$ cat config.mk
export PLATFORM = ihp-sg13g2
export DESIGN_NAME = wb_serial_bridge_flat
export DESIGN_NICKNAME = d
export VERILOG_FILES = /design/src/rtl/wb_serial_bridge_pkg.sv /design/src/rtl/wb_serial_bridge_if.sv /design/src/rtl/wb_serial_bridge_timeout.sv /design/src/rtl/wb_serial_bridge.sv /design/src/flat_wrapper.sv
export SDC_FILE = /design/constraint.sdc
export NUM_CORES = 1
export LEC_CHECK = 0
export ABC_AREA = 0
export BUFFER_PORTS_ARGS = -buffer_cell sg13g2_buf_2
export CORE_ASPECT_RATIO = 1.25
export CORE_UTILIZATION = 52
export CTS_CLUSTER_DIAMETER = 80
export CTS_CLUSTER_SIZE = 5
export DETAILED_ROUTE_END_ITERATION = 7
export PLACE_DENSITY = 0.77
export SYNTH_ARGS = -nofsm -noshare
export SYNTH_HDL_FRONTEND = slang
export SYNTH_SLANG_ARGS = --single-unit
$ cat constraint.sdc
create_clock -name clk -period 1.61 [get_ports clk]
set_input_delay 0.0805 -clock clk [delete_from_list [all_inputs] [get_ports clk]]
set_output_delay 0.0805 -clock clk [all_outputs]
set_load 0.02 [all_outputs]
$ cat src/rtl/wb_serial_bridge_pkg.sv
// Constants and state encoding shared by wb_serial_bridge and the remote serial_wb_master.
package wb_serial_pkg;

  typedef enum logic [2:0] {
    ST_IDLE,
    ST_CMD,
    ST_ADDR,
    ST_DATA,
    ST_RESP,
    ST_DONE
  } state_e;

  localparam logic [7:0] CMD_READ  = 8'h00;
  localparam logic [7:0] CMD_WRITE = 8'h01;
  localparam logic [7:0] STATUS_OK = 8'h00;

  function automatic int max_int(input int a, input int b);
    return (a > b) ? a : b;
  endfunction

endpackage

$ cat src/rtl/wb_serial_bridge_if.sv
// Pipelined Wishbone slave port plus the outbound/inbound byte streams of the bridge.
// Byte streams: a byte moves on a rising clk edge where tvalid and tready are both high;
// the sender holds tvalid and tdata stable until that edge and never withdraws a byte.
interface wb_serial_bridge_if #(
  parameter int BYTES     = 1,
  parameter int ADDR_BITS = 8,
  parameter int SEL_WIDTH = BYTES
);
  logic [ADDR_BITS-1:0] s_wb_addr;
  logic [BYTES*8-1:0]   s_wb_dat_m2s;
  logic [BYTES*8-1:0]   s_wb_dat_s2m;
  logic                 s_wb_we;
  logic [SEL_WIDTH-1:0] s_wb_sel;
  logic                 s_wb_stb;
  logic                 s_wb_cyc;
  logic                 s_wb_ack;
  logic                 s_wb_err;
  logic                 s_wb_stall;
  logic                 axis_o_tready;
  logic                 axis_o_tvalid;
  logic [7:0]           axis_o_tdata;
  logic                 axis_i_tready;
  logic                 axis_i_tvalid;
  logic [7:0]           axis_i_tdata;

  modport slave (
    input  s_wb_addr, s_wb_dat_m2s, s_wb_we, s_wb_sel, s_wb_stb, s_wb_cyc,
    output s_wb_dat_s2m, s_wb_ack, s_wb_err, s_wb_stall,
    input  axis_o_tready,
    output axis_o_tvalid, axis_o_tdata,
    output axis_i_tready,
    input  axis_i_tvalid, axis_i_tdata
  );

  modport master (
    output s_wb_addr, s_wb_dat_m2s, s_wb_we, s_wb_sel, s_wb_stb, s_wb_cyc,
    input  s_wb_dat_s2m, s_wb_ack, s_wb_err, s_wb_stall,
    output axis_o_tready,
    input  axis_o_tvalid, axis_o_tdata,
    input  axis_i_tready,
    output axis_i_tvalid, axis_i_tdata
  );
endinterface

$ cat src/rtl/wb_serial_bridge_timeout.sv
// Response watchdog: loadable down-counter; expired_o rises after TIMEOUT_CYCLES enabled cycles.
module wb_serial_timeout #(
  parameter int TIMEOUT_CYCLES = 1_000_000
) (
  input  logic clk,
  input  logic rst_n,
  input  logic load_i,
  input  logic clr_i,
  input  logic en_i,
  output logic expired_o
);
  localparam int W = (TIMEOUT_CYCLES < 2) ? 1 : $clog2(TIMEOUT_CYCLES);
  // Loading T-1 makes the flag fire in the T-th enabled cycle after the load.
  localparam logic [W-1:0] RELOAD = (TIMEOUT_CYCLES == 0) ? '0 : W'(TIMEOUT_CYCLES - 1);

  logic [W-1:0] cnt_q;

  always_ff @(posedge clk or negedge rst_n) begin
    if (!rst_n) begin
      cnt_q <= '0;
    end else if (load_i) begin
      cnt_q <= RELOAD;
    end else if (clr_i) begin
      cnt_q <= '0;
    end else if (en_i && (cnt_q != '0)) begin
      cnt_q <= cnt_q - 1'b1;
    end
  end

  assign expired_o = (TIMEOUT_CYCLES != 0) && en_i && (cnt_q == '0);

endmodule

$ cat src/rtl/wb_serial_bridge.sv
// Wishbone slave that serialises one bus cycle at a time into a command frame and
// turns the reply frame into ack/err; the debug state_o mirrors the FSM.
module wb_serial_bridge
  import wb_serial_pkg::*;
#(
  parameter int BYTES          = 1,
  parameter int ADDR_BITS      = 8,
  parameter int SEL_WIDTH      = BYTES,
  parameter int TIMEOUT_CYCLES = 1_000_000
) (
  input  logic                clk,
  input  logic                sresetn,
  wb_serial_bridge_if.slave   bus,
  output state_e              state_o
);
  localparam int ADDR_BYTES = (ADDR_BITS + 7) / 8;
  localparam int AW         = ADDR_BYTES * 8;
  localparam int DW         = BYTES * 8;
  localparam int CNT_W      = $clog2(max_int(ADDR_BYTES, BYTES) + 1);
  localparam logic [CNT_W-1:0] ADDR_LAST = CNT_W'(ADDR_BYTES - 1);
  localparam logic [CNT_W-1:0] DATA_LAST = CNT_W'(BYTES - 1);
  localparam logic [CNT_W-1:0] CNT_ONE   = CNT_W'(1);

  state_e           state_q, state_d;
  logic [CNT_W-1:0] cnt_q, cnt_d;
  logic [AW-1:0]    addr_q, addr_d;
  logic [DW-1:0]    data_q, data_d;
  logic [DW-1:0]    rdata_q, rdata_d;
  logic             we_q, we_d;
  logic             ok_q, ok_d;
  logic             live_q, live_d;
  logic             tx_valid_q, tx_valid_d;
  logic [7:0]       tx_data_q, tx_data_d;

  logic tx_hs, rx_ready, rx_hs, expired;
  wire  unused_sel = &{1'b0, bus.s_wb_sel};

  assign tx_hs    = tx_valid_q & bus.axis_o_tready;
  assign rx_ready = (state_q == ST_IDLE) || (state_q == ST_RESP);
  assign rx_hs    = rx_ready & bus.axis_i_tvalid;

  always_comb begin
    state_d    = state_q;
    cnt_d      = cnt_q;
    addr_d     = addr_q;
    data_d     = data_q;
    rdata_d    = rdata_q;
    we_d       = we_q;
    ok_d       = ok_q;
    live_d     = live_q;
    tx_valid_d = tx_valid_q;
    tx_data_d  = tx_data_q;
    // A master abandoning the cycle only silences the final pulse; the frame runs on.
    if (state_q != ST_IDLE && !bus.s_wb_cyc) live_d = 1'b0;
    case (state_q)
      ST_IDLE: begin
        if (bus.s_wb_cyc && bus.s_wb_stb) begin
          addr_d     = AW'(bus.s_wb_addr);
          data_d     = bus.s_wb_dat_m2s;
          we_d       = bus.s_wb_we;
          live_d     = 1'b1;
          cnt_d      = '0;
          tx_valid_d = 1'b1;
          tx_data_d  = bus.s_wb_we ? CMD_WRITE : CMD_READ;
          state_d    = ST_CMD;
        end
      end
      ST_CMD: begin
        if (tx_hs) begin
          tx_data_d = addr_q[AW-1 -: 8];
          addr_d    = addr_q << 8;
          state_d   = ST_ADDR;
        end
      end
      ST_ADDR: begin
        if (tx_hs) begin
          if (cnt_q == ADDR_LAST) begin
            cnt_d = '0;
            if (we_q) begin
              tx_data_d = data_q[DW-1 -: 8];
              data_d    = data_q << 8;
              state_d   = ST_DATA;
            end else begin
              tx_valid_d = 1'b0;
              state_d    = ST_RESP;
            end
          end else begin
            cnt_d     = cnt_q + CNT_ONE;
            tx_data_d = addr_q[AW-1 -: 8];
            addr_d    = addr_q << 8;
          end
        end
      end
      ST_DATA: begin
        if (tx_hs) begin
          if (cnt_q == DATA_LAST) begin
            cnt_d      = '0;
            tx_valid_d = 1'b0;
            state_d    = ST_RESP;
          end else begin
            cnt_d     = cnt_q + CNT_ONE;
            tx_data_d = data_q[DW-1 -: 8];
            data_d    = data_q << 8;
          end
        end
      end
      ST_RESP: begin
        if (rx_hs) begin
          if (we_q) begin
            ok_d    = (bus.axis_i_tdata == STATUS_OK);
            state_d = ST_DONE;
          end else begin
            rdata_d = (rdata_q << 8) | DW'(bus.axis_i_tdata);
            if (cnt_q == DATA_LAST) begin
              ok_d    = 1'b1;
              state_d = ST_DONE;
            end else begin
              cnt_d = cnt_q + CNT_ONE;
            end
          end
        end else if (expired) begin
          ok_d    = 1'b0;
          rdata_d = '0;
          state_d = ST_DONE;
        end
      end
      ST_DONE: begin
        cnt_d   = '0;
        state_d = ST_IDLE;
      end
      default: state_d = ST_IDLE;
    endcase
  end

  always_ff @(posedge clk or negedge sresetn) begin
    if (!sresetn) begin
      state_q    <= ST_IDLE;
      cnt_q      <= '0;
      addr_q     <= '0;
      data_q     <= '0;
      rdata_q    <= '0;
      we_q       <= 1'b0;
      ok_q       <= 1'b0;
      live_q     <= 1'b0;
      tx_valid_q <= 1'b0;
      tx_data_q  <= '0;
    end else begin
      state_q    <= state_d;
      cnt_q      <= cnt_d;
      addr_q     <= addr_d;
      data_q     <= data_d;
      rdata_q    <= rdata_d;
      we_q       <= we_d;
      ok_q       <= ok_d;
      live_q     <= live_d;
      tx_valid_q <= tx_valid_d;
      tx_data_q  <= tx_data_d;
    end
  end

  wb_serial_timeout #(.TIMEOUT_CYCLES(TIMEOUT_CYCLES)) u_timeout (
    .clk       (clk),
    .rst_n     (sresetn),
    .load_i    (((state_d == ST_RESP) && (state_q != ST_RESP)) || ((state_q == ST_RESP) && rx_hs)),
    .clr_i     (state_q != ST_RESP),
    .en_i      (state_q == ST_RESP),
    .expired_o (expired)
  );

  assign bus.s_wb_stall    = (state_q != ST_IDLE);
  assign bus.s_wb_ack      = (state_q == ST_DONE) && live_q && bus.s_wb_cyc && ok_q;
  assign bus.s_wb_err      = (state_q == ST_DONE) && live_q && bus.s_wb_cyc && !ok_q;
  assign bus.s_wb_dat_s2m  = rdata_q;
  assign bus.axis_o_tvalid = tx_valid_q;
  assign bus.axis_o_tdata  = tx_data_q;
  assign bus.axis_i_tready = rx_ready;
  assign state_o           = state_q;

endmodule

$ cat src/flat_wrapper.sv
// flat-port wrapper written by rule: the top's interface ports become plain ports
module wb_serial_bridge_flat import wb_serial_pkg::*;
#(
  parameter int BYTES          = 1,
  parameter int ADDR_BITS      = 8,
  parameter int SEL_WIDTH      = BYTES,
  parameter int TIMEOUT_CYCLES = 1_000_000
)
  (clk, sresetn, state_o, bus_s_wb_addr, bus_s_wb_dat_m2s, bus_s_wb_we, bus_s_wb_sel, bus_s_wb_stb, bus_s_wb_cyc, bus_s_wb_dat_s2m, bus_s_wb_ack, bus_s_wb_err, bus_s_wb_stall, bus_axis_o_tready, bus_axis_o_tvalid, bus_axis_o_tdata, bus_axis_i_tready, bus_axis_i_tvalid, bus_axis_i_tdata);
  wb_serial_bridge_if #(.BYTES(BYTES), .ADDR_BITS(ADDR_BITS), .SEL_WIDTH(SEL_WIDTH)) bus_i ();
  input  logic clk;
  input  logic sresetn;
  output state_e state_o;
  input wire logic [$bits(bus_i.s_wb_addr)-1:0] bus_s_wb_addr;
  input wire logic [$bits(bus_i.s_wb_dat_m2s)-1:0] bus_s_wb_dat_m2s;
  input wire logic [$bits(bus_i.s_wb_we)-1:0] bus_s_wb_we;
  input wire logic [$bits(bus_i.s_wb_sel)-1:0] bus_s_wb_sel;
  input wire logic [$bits(bus_i.s_wb_stb)-1:0] bus_s_wb_stb;
  input wire logic [$bits(bus_i.s_wb_cyc)-1:0] bus_s_wb_cyc;
  output wire logic [$bits(bus_i.s_wb_dat_s2m)-1:0] bus_s_wb_dat_s2m;
  output wire logic [$bits(bus_i.s_wb_ack)-1:0] bus_s_wb_ack;
  output wire logic [$bits(bus_i.s_wb_err)-1:0] bus_s_wb_err;
  output wire logic [$bits(bus_i.s_wb_stall)-1:0] bus_s_wb_stall;
  input wire logic [$bits(bus_i.axis_o_tready)-1:0] bus_axis_o_tready;
  output wire logic [$bits(bus_i.axis_o_tvalid)-1:0] bus_axis_o_tvalid;
  output wire logic [$bits(bus_i.axis_o_tdata)-1:0] bus_axis_o_tdata;
  output wire logic [$bits(bus_i.axis_i_tready)-1:0] bus_axis_i_tready;
  input wire logic [$bits(bus_i.axis_i_tvalid)-1:0] bus_axis_i_tvalid;
  input wire logic [$bits(bus_i.axis_i_tdata)-1:0] bus_axis_i_tdata;
  assign bus_i.s_wb_addr = bus_s_wb_addr;
  assign bus_i.s_wb_dat_m2s = bus_s_wb_dat_m2s;
  assign bus_i.s_wb_we = bus_s_wb_we;
  assign bus_i.s_wb_sel = bus_s_wb_sel;
  assign bus_i.s_wb_stb = bus_s_wb_stb;
  assign bus_i.s_wb_cyc = bus_s_wb_cyc;
  assign bus_s_wb_dat_s2m = bus_i.s_wb_dat_s2m;
  assign bus_s_wb_ack = bus_i.s_wb_ack;
  assign bus_s_wb_err = bus_i.s_wb_err;
  assign bus_s_wb_stall = bus_i.s_wb_stall;
  assign bus_i.axis_o_tready = bus_axis_o_tready;
  assign bus_axis_o_tvalid = bus_i.axis_o_tvalid;
  assign bus_axis_o_tdata = bus_i.axis_o_tdata;
  assign bus_axis_i_tready = bus_i.axis_i_tready;
  assign bus_i.axis_i_tvalid = bus_axis_i_tvalid;
  assign bus_i.axis_i_tdata = bus_axis_i_tdata;
  wb_serial_bridge #(.BYTES(BYTES), .ADDR_BITS(ADDR_BITS), .SEL_WIDTH(SEL_WIDTH), .TIMEOUT_CYCLES(TIMEOUT_CYCLES)) u_core (.clk(clk), .sresetn(sresetn), .bus(bus_i), .state_o(state_o));
endmodule
==> flow_summary.ini, run 1 <==
[timing]
fmax_mhz = 713
rsz0062_at_grt = false
fin_worst_skew_ns = 0.00308
timing.setup.tns_ns = 0
layout_worst_path_cycle_share_pct = 87.2
timing_worst_slew_pin_value_ns = 0.539
report.final.hold_viol_count = 0
max_fanout_violation_count = 1
post-route-min-period_ns = 1.40
setup_viol = 0
slew_viol_final = 0
slew_headroom_pct = 78.5
hold-worst-slack_ns = 0.0599

[route]
drc_errors = 0
drt_pass1_iterations = 4
route.vias.total = 2431
antenna_left = 0
route.final.wire_length_um = 9440
avgViaCountPerCell = 5.83
wl_per_cell_um = 22.6
first_iter_violations = 95

[logic_synthesis]
area_of_the_mapped_netlist_sq_mm = 0.00521
yosys.cell_types.count = 25
synth.yosys.seq_area_share_pct = 55.5
ys_seq_elements = 59
mappedNetlistNets = 338
post_synth_inst_count = 306
yosys_warnings = 1
avgSynthCellArea_sq_um = 17.0

[worst_setup_path]
worst_path_dominant_cell_family = simple AND/OR/NAND/NOR gates
crit_arrival_ns = 1.60
r2r_cells = 6
start_kind = flop
timing.critical_path.cells = nor4_2 > buf_1 > nand3b_1 > nor3_1 > xnor2_1 > o21ai_1
worstPathBufferInverterCount = 1
r2r-start = u_core.u_timeout.cnt_q[0]
cp_data_required_time_ns = 1.81
path_max_fanout = 8
critical_path.slowest_cell = sg13g2_nand3b_1
end_kind = flop
critical_path.reg2reg.endpoint = u_core.u_timeout.cnt_q[14]
critical-path-max-stage-delay_ns = 0.30
reg2reg_setup_slack_ns = 0.21
worst-setup-path-type = reg -> reg

[global_routing]
global_route.overflow_total = 0
track_usage_pct = 7.49
grt_first_pass_wirelength_um = 15400
number_of_antenna_violations_at_the_first_check_in_global_routing = 0
grt_start_max_net_pins = 17
vias_in_the_first_global_route = 2496

[status]
violated_checks = fanout limit
outcome = finished, violations left

[placed_design]
finalWeightedCongestion = 0.491
numPortBuffers = 54
dp.final_hpwl_um = 7070

[job]
cap_violations = 0

[power]
switching_share_pct = 28.9
vdd_ir_drop_max_mv = 5.72
power.share.combinational_pct = 32.4
p_per_area_mw_per_mm2 = 925
power_leakage_uw = 0.242
internal_power_uw = 4300
power.net_switching_uw = 1750
sequential_share_of_power_pct = 48.3
clock_power_share_pct = 19.2

[floorplan]
die_area_sq_mm = 0.0183
n_tap_cell = 0
io_pins = 56
die_w_um = 125
initial_core_util_pct = 53.5
chipHeight_um = 147
rows = 29
core_area_sq_mm = 0.00973

[clock_tree]
numCtsBuffers = 17
cts-root-buf = sg13g2_buf_4
clk-insertion-delay-late_ns = 0.32
htreeDepth = 4
cts.clk_slew.worst_paths_ns = 0.03
cts_tree = done
cts_sink_cnt = 59
cts-resized-gates = 0
cts.repair_timing.setup_buffer_count = 0
holdBufCountCts = 19
clockBufferDepth = 2

[hold_path]
whs_endpoint = u_core.live_q
hold_path.class = in -> reg
hold_path_depth = 4
timing.hold.worst.start = bus_s_wb_stb

[layout]
insertedDiodeCount = 0
fill_cells = 483
nets = 446
drive_above_1_share_pct = 17.7
area_growth_syn_to_fin_pct = 25.6
area.sequential_sq_mm = 0.00289
multiInputGateArea_sq_mm = 0.00212
layout_utilization_pct = 67.3
## area by class of cell
| class | count | share of cell area [%] |
|---|---|---|
| multi-input combinational | 216 | 32.3 |
| timing repair buffer | 105 | 15.9 |
| sequential | 59 | 44.2 |
| clock buffer | 17 | 5.99 |
| inverter | 15 | 1.25 |
| clock inverter | 5 | 0.416 |
## cells in the final DEF (no fill, tap or decap), types with 3 or more instances in the layout
| cell type | n |
|---|---|
| sg13g2_dlygate4sd3_1 | 19 |
| sg13g2_a22oi_1 | 18 |
| sg13g2_o21ai_1 | 37 |
| sg13g2_a21oi_1 | 8 |
| sg13g2_nand2_1 | 49 |
| sg13g2_or4_1 | 3 |
| sg13g2_buf_2 | 54 |
| sg13g2_dfrbpq_1 | 59 |
| sg13g2_nor2b_1 | 15 |
| sg13g2_and2_1 | 4 |
| sg13g2_xor2_1 | 4 |
| sg13g2_nor4_1 | 5 |
| sg13g2_inv_1 | 20 |
| sg13g2_xnor2_1 | 6 |
| sg13g2_nand3_1 | 8 |
| sg13g2_a21o_1 | 12 |
| sg13g2_mux2_1 | 9 |
| sg13g2_nor3_1 | 6 |
| sg13g2_buf_1 | 31 |
| sg13g2_nand2b_1 | 3 |
| sg13g2_nor2_1 | 21 |
| sg13g2_buf_8 | 16 |
## per-layer routing
| metal | track usage, % | vias to the layer above | wire [um] |
|---|---|---|---|
| Metal5 | 0 | - | 0 |
| Metal4 | 0 | 0 | 337 |
| Metal3 | 10.6 | 53 | 3670 |
| Metal2 | 20.7 | 1057 | 5430 |
| Metal1 | - | 1321 | - |
## worst register-to-register path: stages, from the launching register on
cell,delay (ns)
sg13g2_dfrbpq_1,0.22
sg13g2_nor4_2,0.17
sg13g2_buf_1,0.15
sg13g2_nand3b_1,0.30
sg13g2_nor3_1,0.23
sg13g2_xnor2_1,0.14
sg13g2_o21ai_1,0.07
## through the flow
step                      total power [uW]  std cells  setup WS [ns]  area [sq um]
after detailed placement              4860        376          0.233          5820
final                                 6050        417          0.207          6550
after global placement                4800        376          0.266          5820
after floorplan                       4290        306          0.255          5210
after CTS                             6060        417          0.219          6550
after global routing                  6410        417         0.0426          6550
## cell families after synthesis
| kind of cell | count (synthesis) | synth area share, % |
|---|---|---|
| AO/OA/AOI/OAI | 75 | 14.5 |
| buffers and inverters | 31 | 3.94 |
| XOR/XNOR | 10 | 2.79 |
| multiplexers | 9 | 3.13 |
| AND/OR/NAND/NOR | 122 | 20.2 |
| flip-flops | 59 | 55.5 |
## power groups by stage
| stage | clock network, uW | logic, uW | registers (uW) |
|---|---|---|---|
| 6_report | 1160 | 1960 | 2930 |
| 5_1_grt | 1250 | 2180 | 2970 |
| 4_1_cts | 1180 | 1960 | 2930 |
| 3_5_place_dp | 0 | 1920 | 2950 |
| 3_3_place_gp | 0 | 1870 | 2930 |
| 2_1_floorplan | 0 | 1330 | 2960 |
## flip-flops by register name, indices dropped and copies added (netlist names)
register and cells:
u_core.bus.axis_o_tdata 8, u_core.state_o 3, u_core.addr_q 8, u_core.we_q 1, u_core.u_timeout.cnt_q 20, u_core.data_q 8
u_core.live_q 1, u_core.bus.axis_o_tvalid 1, u_core.ok_q 1, u_core.bus.s_wb_dat_s2m 8
## worst max-delay path by stage
stage                         startpoint                    endpoint  slack (ns)  cells past startpoint
2_1_floorplan          u_core.state_o[0]  u_core.u_timeout.cnt_q[14]        0.26                      6
3_3_place_gp   u_core.u_timeout.cnt_q[0]  u_core.u_timeout.cnt_q[14]        0.27                      6
3_5_place_dp   u_core.u_timeout.cnt_q[0]  u_core.u_timeout.cnt_q[14]        0.23                      6
4_1_cts        u_core.u_timeout.cnt_q[0]  u_core.u_timeout.cnt_q[14]        0.22                      6
5_1_grt        u_core.u_timeout.cnt_q[0]  u_core.u_timeout.cnt_q[14]        0.04                      6
6_report       u_core.u_timeout.cnt_q[0]  u_core.u_timeout.cnt_q[14]        0.21                      6
## cell usage after synthesis, drive strengths merged
cell type	count	share of area (%)
and2	4	0.70
buf	16	2.4
nand3b	2	0.49
or4	3	0.84
nand2	49	6.8
nor4	7	1.9
nor3	6	1.0
o21ai	37	6.4
a21oi	8	1.4
nand4	2	0.42
xor2	4	1.1
xnor2	6	1.7
nor2b	15	2.6
a22oi	18	3.7
mux2	9	3.1
nand2b	3	0.52
or3	1	0.24
nor2	21	2.9
dfrbpq	59	55
nand3	8	1.4
a21o	12	2.9
inv	15	1.6
and4	1	0.28
(Power assumes the default switching activity.)
==> run 2, diff against run 1 <==
- CORE_MARGIN: unset -> 20
==> run 2 against run 1 <==
  * The flow still finishes with violations (fanout limit)
  * First-iteration DRC count grew 59%
  * Setup slack lost 0.026 ns
  * Sequential share of layout area is essentially flat
  * Critical endpoint is now u_core.u_timeout.cnt_q[11]
==> flow_summary.ini, run 2 (synthesis gave the netlist of run 1 again) <==
[status]
outcome = finished, violations left
violated_checks = fanout limit

[global_routing]
number_of_antenna_violations_at_the_first_check_in_global_routing = 0
vias_in_the_first_global_route = 2604
global_route.overflow_total = 0
grt_start_max_net_pins = 17
track_usage_pct = 7.55
grt_first_pass_wirelength_um = 16300

[timing]
layout_worst_path_cycle_share_pct = 88.8
slew_headroom_pct = 79.2
report.final.hold_viol_count = 0
fmax_mhz = 700
post-route-min-period_ns = 1.43
setup_viol = 0
max_fanout_violation_count = 1
fin_worst_skew_ns = 0.00255
post_route_setup_slack_ns = 0.181
timing_worst_slew_pin_value_ns = 0.521
rsz0062_at_grt = false
timing.setup.tns_ns = 0
slew_viol_final = 0

[clock_tree]
cts_tree = done
htreeDepth = 4
clk-insertion-delay-late_ns = 0.33
numCtsBuffers = 17
cts_sink_cnt = 59
cts-root-buf = sg13g2_buf_4
cts.clk_slew.worst_paths_ns = 0.03
cts-resized-gates = 0
clockBufferDepth = 2

[placed_design]
finalWeightedCongestion = 0.520
numPortBuffers = 54
dpl_cell_area_sq_mm = 0.00581
placement.setup.worst_slack_ns = 0.190
dp.final_hpwl_um = 7560

[route]
wl_per_cell_um = 24.5
drc_errors = 0
drt_pass1_iterations = 4
first_iter_violations = 151
metal3_wirelength_um = 3890
antenna_left = 0
route.vias.total = 2543
metal2Wirelength_um = 5780
avgViaCountPerCell = 6.11
length_of_routed_metal4_wiring_um = 543
route.final.wire_length_um = 10200

[worst_setup_path]
most_used_cell_along_the_critical_path = sg13g2_buf_1
worst-setup-path-type = reg -> reg
path_max_fanout = 8
critical_path.slowest_cell = sg13g2_or4_1
cp_data_required_time_ns = 1.82
worstPathBufferInverterCount = 2
crit_arrival_ns = 1.64
timing.critical_path.cells = or4_1 > nor4_2 > nand4_1 > buf_1 > nand3_1 > buf_1 > nor2_1
start_kind = flop
critical-path-max-stage-delay_ns = 0.26
worst_path_dominant_cell_family = simple AND/OR/NAND/NOR gates
end_kind = flop

[floorplan]
core_area_sq_mm = 0.00945
rows = 28
die_area_sq_mm = 0.0197
initial_core_util_pct = 55.1
n_tap_cell = 0
io_pins = 56
chipHeight_um = 152
die_w_um = 130

[layout]
drive_above_1_share_pct = 17.8
max_flop_register = u_core.u_timeout.cnt_q
fin_area_sq_mm = 0.00654
mostFrequentLayoutCell = sg13g2_dfrbpq_1
layout_common_cells = sg13g2_dfrbpq_1 (59), sg13g2_buf_2 (54), sg13g2_nand2_1 (49), sg13g2_o21ai_1 (37), sg13g2_buf_1 (30)
fill_cells = 447
largest_register_ffs = 20
area_growth_syn_to_fin_pct = 25.5
nets = 445
insertedDiodeCount = 0
layout_utilization_pct = 69.2

[power]
power_leakage_uw = 0.227
vdd_ir_drop_max_mv = 4.59
p_per_area_mw_per_mm2 = 933
fin_total_pwr_uw = 6100

[hold_path]
hold_path.class = in -> reg

[job]
cap_violations = 0
==> run 2: layout make-up <==
class                      instances  area (sq um)  share of cell area (%)
sequential                        59          2890                    44.2
multi-input combinational        216          2120                    32.4
timing repair buffer             104          1030                    15.8
clock buffer                      17           392                    5.99
inverter                          15          81.6                    1.25
clock inverter                     5          27.2                   0.416
==> run 2: worst paths after layout <==
path | start | endpoint | slack [ns] | depth (start not counted)
min in group asynchronous | sresetn | u_core.data_q[7] | 0.34 | 2
worst max register to register | u_core.u_timeout.cnt_q[9] | u_core.u_timeout.cnt_q[11] | 0.18 | 7
worst min register to register | u_core.data_q[3] | u_core.data_q[3] | 0.28 | 2
worst min-delay path | bus_axis_i_tvalid | u_core.ok_q | 0.03 | 4
worst max-delay path | u_core.u_timeout.cnt_q[9] | u_core.u_timeout.cnt_q[11] | 0.18 | 7
max in group asynchronous | sresetn | u_core.bus.axis_o_tdata[0] | 0.75 | 4
==> run 2: where the power goes <==
group	internal, uW	total (uW)	switching, uW
Clock	756	1170	414
Sequential	2690	2930	245
Combinational	860	2000	1140
Total	4300	6100	1800
==> run 2: timing repair <==
action / CTS / global route
endpoints found under the hold margin: 21 / 0
setup buffers: 0 / 0
hold buffers: 19 / 0
setup endpoints to repair: 0 / 0
==> run 2: worst reg2reg max path, stage delays in order, from the launching register on <==
cell             delay (ns)
sg13g2_dfrbpq_1        0.21
sg13g2_or4_1           0.26
sg13g2_nor4_2          0.18
sg13g2_nand4_1         0.22
sg13g2_buf_1           0.13
sg13g2_nand3_1         0.05
sg13g2_buf_1           0.17
sg13g2_nor2_1          0.08
==> run 2: metrics by stage <==
| stage | hold slack, ns | cells |
|---|---|---|
| after global placement | 0.251 | 375 |
| after global routing | 0.0250 | 416 |
| after CTS | 0.0180 | 416 |
| after floorplan | 0.176 | 306 |
| after detailed placement | 0.253 | 375 |
| final | 0.0292 | 416 |
==> run 2: layer usage <==
layer / part of all wire, % / global-route usage [%] / vias up
Metal1: - / - / 1325
Metal2: 57 / 20.5 / 1150
Metal3: 38 / 10.4 / 68
Metal4: 5.3 / 0.277 / 0
Metal5: 0 / 0 / -
==> run 3, diff against run 2 <==
- CAP_MARGIN: unset -> 20
- GPL_ROUTABILITY_DRIVEN: unset -> 0
- RECOVER_POWER: unset -> 50
==> run 3 against run 2 <==
  * The flow still finishes with violations (fanout limit)
  * Design area shrank 0.55%
  * Routed wire length shrank 0.26%
  * Sequential share of layout area grew 0.25 points
  * Clock skew grew 0.0033 ns
  * Critical path depth is the same
  * Register-to-register slack is essentially flat
  * Final cell count is the same
  * Via count grew 0.20%
  * Hold slack gained 0.0017 ns
==> flow_summary.ini, run 3 (synthesis gave the netlist of run 1 again) <==
[status]
outcome = finished, violations left
violated_checks = fanout limit

[power]
switching_share_pct = 29.8
vdd_ir_drop_max_mv = 15.6
p_per_area_mw_per_mm2 = 935
power.share.combinational_pct = 32.4
internal_power_uw = 4270
power_leakage_uw = 0.227
clock_power_share_pct = 19.4
power.net_switching_uw = 1810
sequential_share_of_power_pct = 48.2

[placed_design]
dpl.cell_count = 375
numPortBuffers = 54
dp.final_hpwl_um = 7560

[clock_tree]
htreeDepth = 4
numCtsBuffers = 17
cts_sink_cnt = 59
cts.clk_slew.worst_paths_ns = 0.03
cts-root-buf = sg13g2_buf_4
cts.repair_timing.setup_buffer_count = 0
cts_tree = done
clk-insertion-delay-late_ns = 0.33
holdBufCountCts = 19
cts-resized-gates = 0
clockBufferDepth = 2

[global_routing]
vias_in_the_first_global_route = 2604
global_route.overflow_total = 0
number_of_antenna_violations_at_the_first_check_in_global_routing = 0
grt_start_max_net_pins = 17
track_usage_pct = 7.55
grt_first_pass_wirelength_um = 16300

[layout]
post_layout_nonfiller_instances = 416
insertedDiodeCount = 0
largest_register_ffs = 20
nets = 445
area_growth_syn_to_fin_pct = 24.8
max_flop_register = u_core.u_timeout.cnt_q
mostFrequentLayoutCell = sg13g2_dfrbpq_1
layout_utilization_pct = 68.8
layout_common_cells = sg13g2_dfrbpq_1 (59), sg13g2_buf_1 (50), sg13g2_nand2_1 (49), sg13g2_o21ai_1 (37), sg13g2_buf_2 (34)
fill_cells = 453
drive_above_1_share_pct = 13.0

[worst_setup_path]
start_kind = flop
critical_path.slowest_cell = sg13g2_or4_1
cp_data_required_time_ns = 1.82
most_used_cell_along_the_critical_path = sg13g2_buf_1
critical-path-max-stage-delay_ns = 0.26
worst_path_dominant_cell_family = simple AND/OR/NAND/NOR gates
path_max_fanout = 8
crit_arrival_ns = 1.64
worstPathBufferInverterCount = 2
worst-setup-path-type = reg -> reg
end_kind = flop
timing.critical_path.cells = or4_1 > nor4_2 > nand4_1 > buf_1 > nand3_1 > buf_1 > nor2_1

[timing]
max_fanout_violation_count = 1
rsz0062_at_grt = false
fmax_mhz = 699
fin_worst_skew_ns = 0.00582
layout_worst_path_cycle_share_pct = 88.9
slew_viol_final = 0
timing.setup.tns_ns = 0
setup_viol = 0
post-route-min-period_ns = 1.43
report.final.hold_viol_count = 0
timing_worst_slew_pin_value_ns = 0.522
slew_headroom_pct = 79.2

[floorplan]
core_area_sq_mm = 0.00945
die_area_sq_mm = 0.0197
initial_core_util_pct = 55.1
n_tap_cell = 0
io_pins = 56
chipHeight_um = 152
die_w_um = 130
rows = 28

[route]
avgViaCountPerCell = 6.13
antenna_left = 0
drt_pass1_iterations = 4
route.final.wire_length_um = 10200
wl_per_cell_um = 24.5
route.vias.total = 2548
first_iter_violations = 175
drc_errors = 0

[hold_path]
hold_path.class = in -> reg

[job]
cap_violations = 0
==> run 3: path summary, 6_finish.rpt <==
| path | start | end | slack [ns] | depth (start not counted) |
|---|---|---|---|---|
| min in group asynchronous | sresetn | u_core.data_q[6] | 0.42 | 2 |
| min | bus_axis_i_tvalid | u_core.ok_q | 0.03 | 4 |
| max reg2reg | u_core.u_timeout.cnt_q[9] | u_core.u_timeout.cnt_q[11] | 0.18 | 7 |
| max in group asynchronous | sresetn | u_core.bus.axis_o_tdata[0] | 0.67 | 4 |
| max | u_core.u_timeout.cnt_q[9] | u_core.u_timeout.cnt_q[11] | 0.18 | 7 |
| min reg2reg | u_core.data_q[3] | u_core.data_q[3] | 0.28 | 2 |
==> run 3: worst register-to-register path: cells and delay by family (launching register included) <==
family / cells / stage delay [ns]
DFF: 1 / 0.21
buffers and inverters: 2 / 0.30
and+or+nand+nor: 5 / 0.79
==> run 3: through the flow <==
step	area, sq um	hold slack [ns]	setup WS (ns)	total power [uW]
6_report	6500	0.0309	0.179	6080
3_5_place_dp	5810	0.253	0.190	4900
4_1_cts	6540	0.0180	0.185	6110
3_3_place_gp	5810	0.251	0.240	4810
5_1_grt	6500	0.0250	0.0815	6400
2_1_floorplan	5210	0.176	0.255	4290
==> run 3: cell type report <==
type                    count  area (sq um)  area share, %
flip-flops and latches     59          2890           44.4
multi-input cells         216          2120           32.5
repair buffers            104           996           15.3
clock buffers              17           392           6.03
inverters                  15          81.6           1.26
clock inverters             5          27.2          0.419
==> run 3: layer usage <==
metal	part of all wire [%]	track usage [%]	wire length [um]	vias to the layer above
Metal1	-	-	-	1324
Metal4	2.7	0.277	273	0
Metal2	59	20.5	6030	1147
Metal5	0	0	0	-
Metal3	38	10.4	3880	77
==> run 3: power groups by stage <==
stage	combinational, uW	sequential, uW	clock [uW]
after global placement	1880	2930	0
after global routing	2170	2980	1250
final	1970	2930	1180
after detailed placement	1950	2950	0
after CTS	1990	2930	1190
after floorplan	1330	2960	0
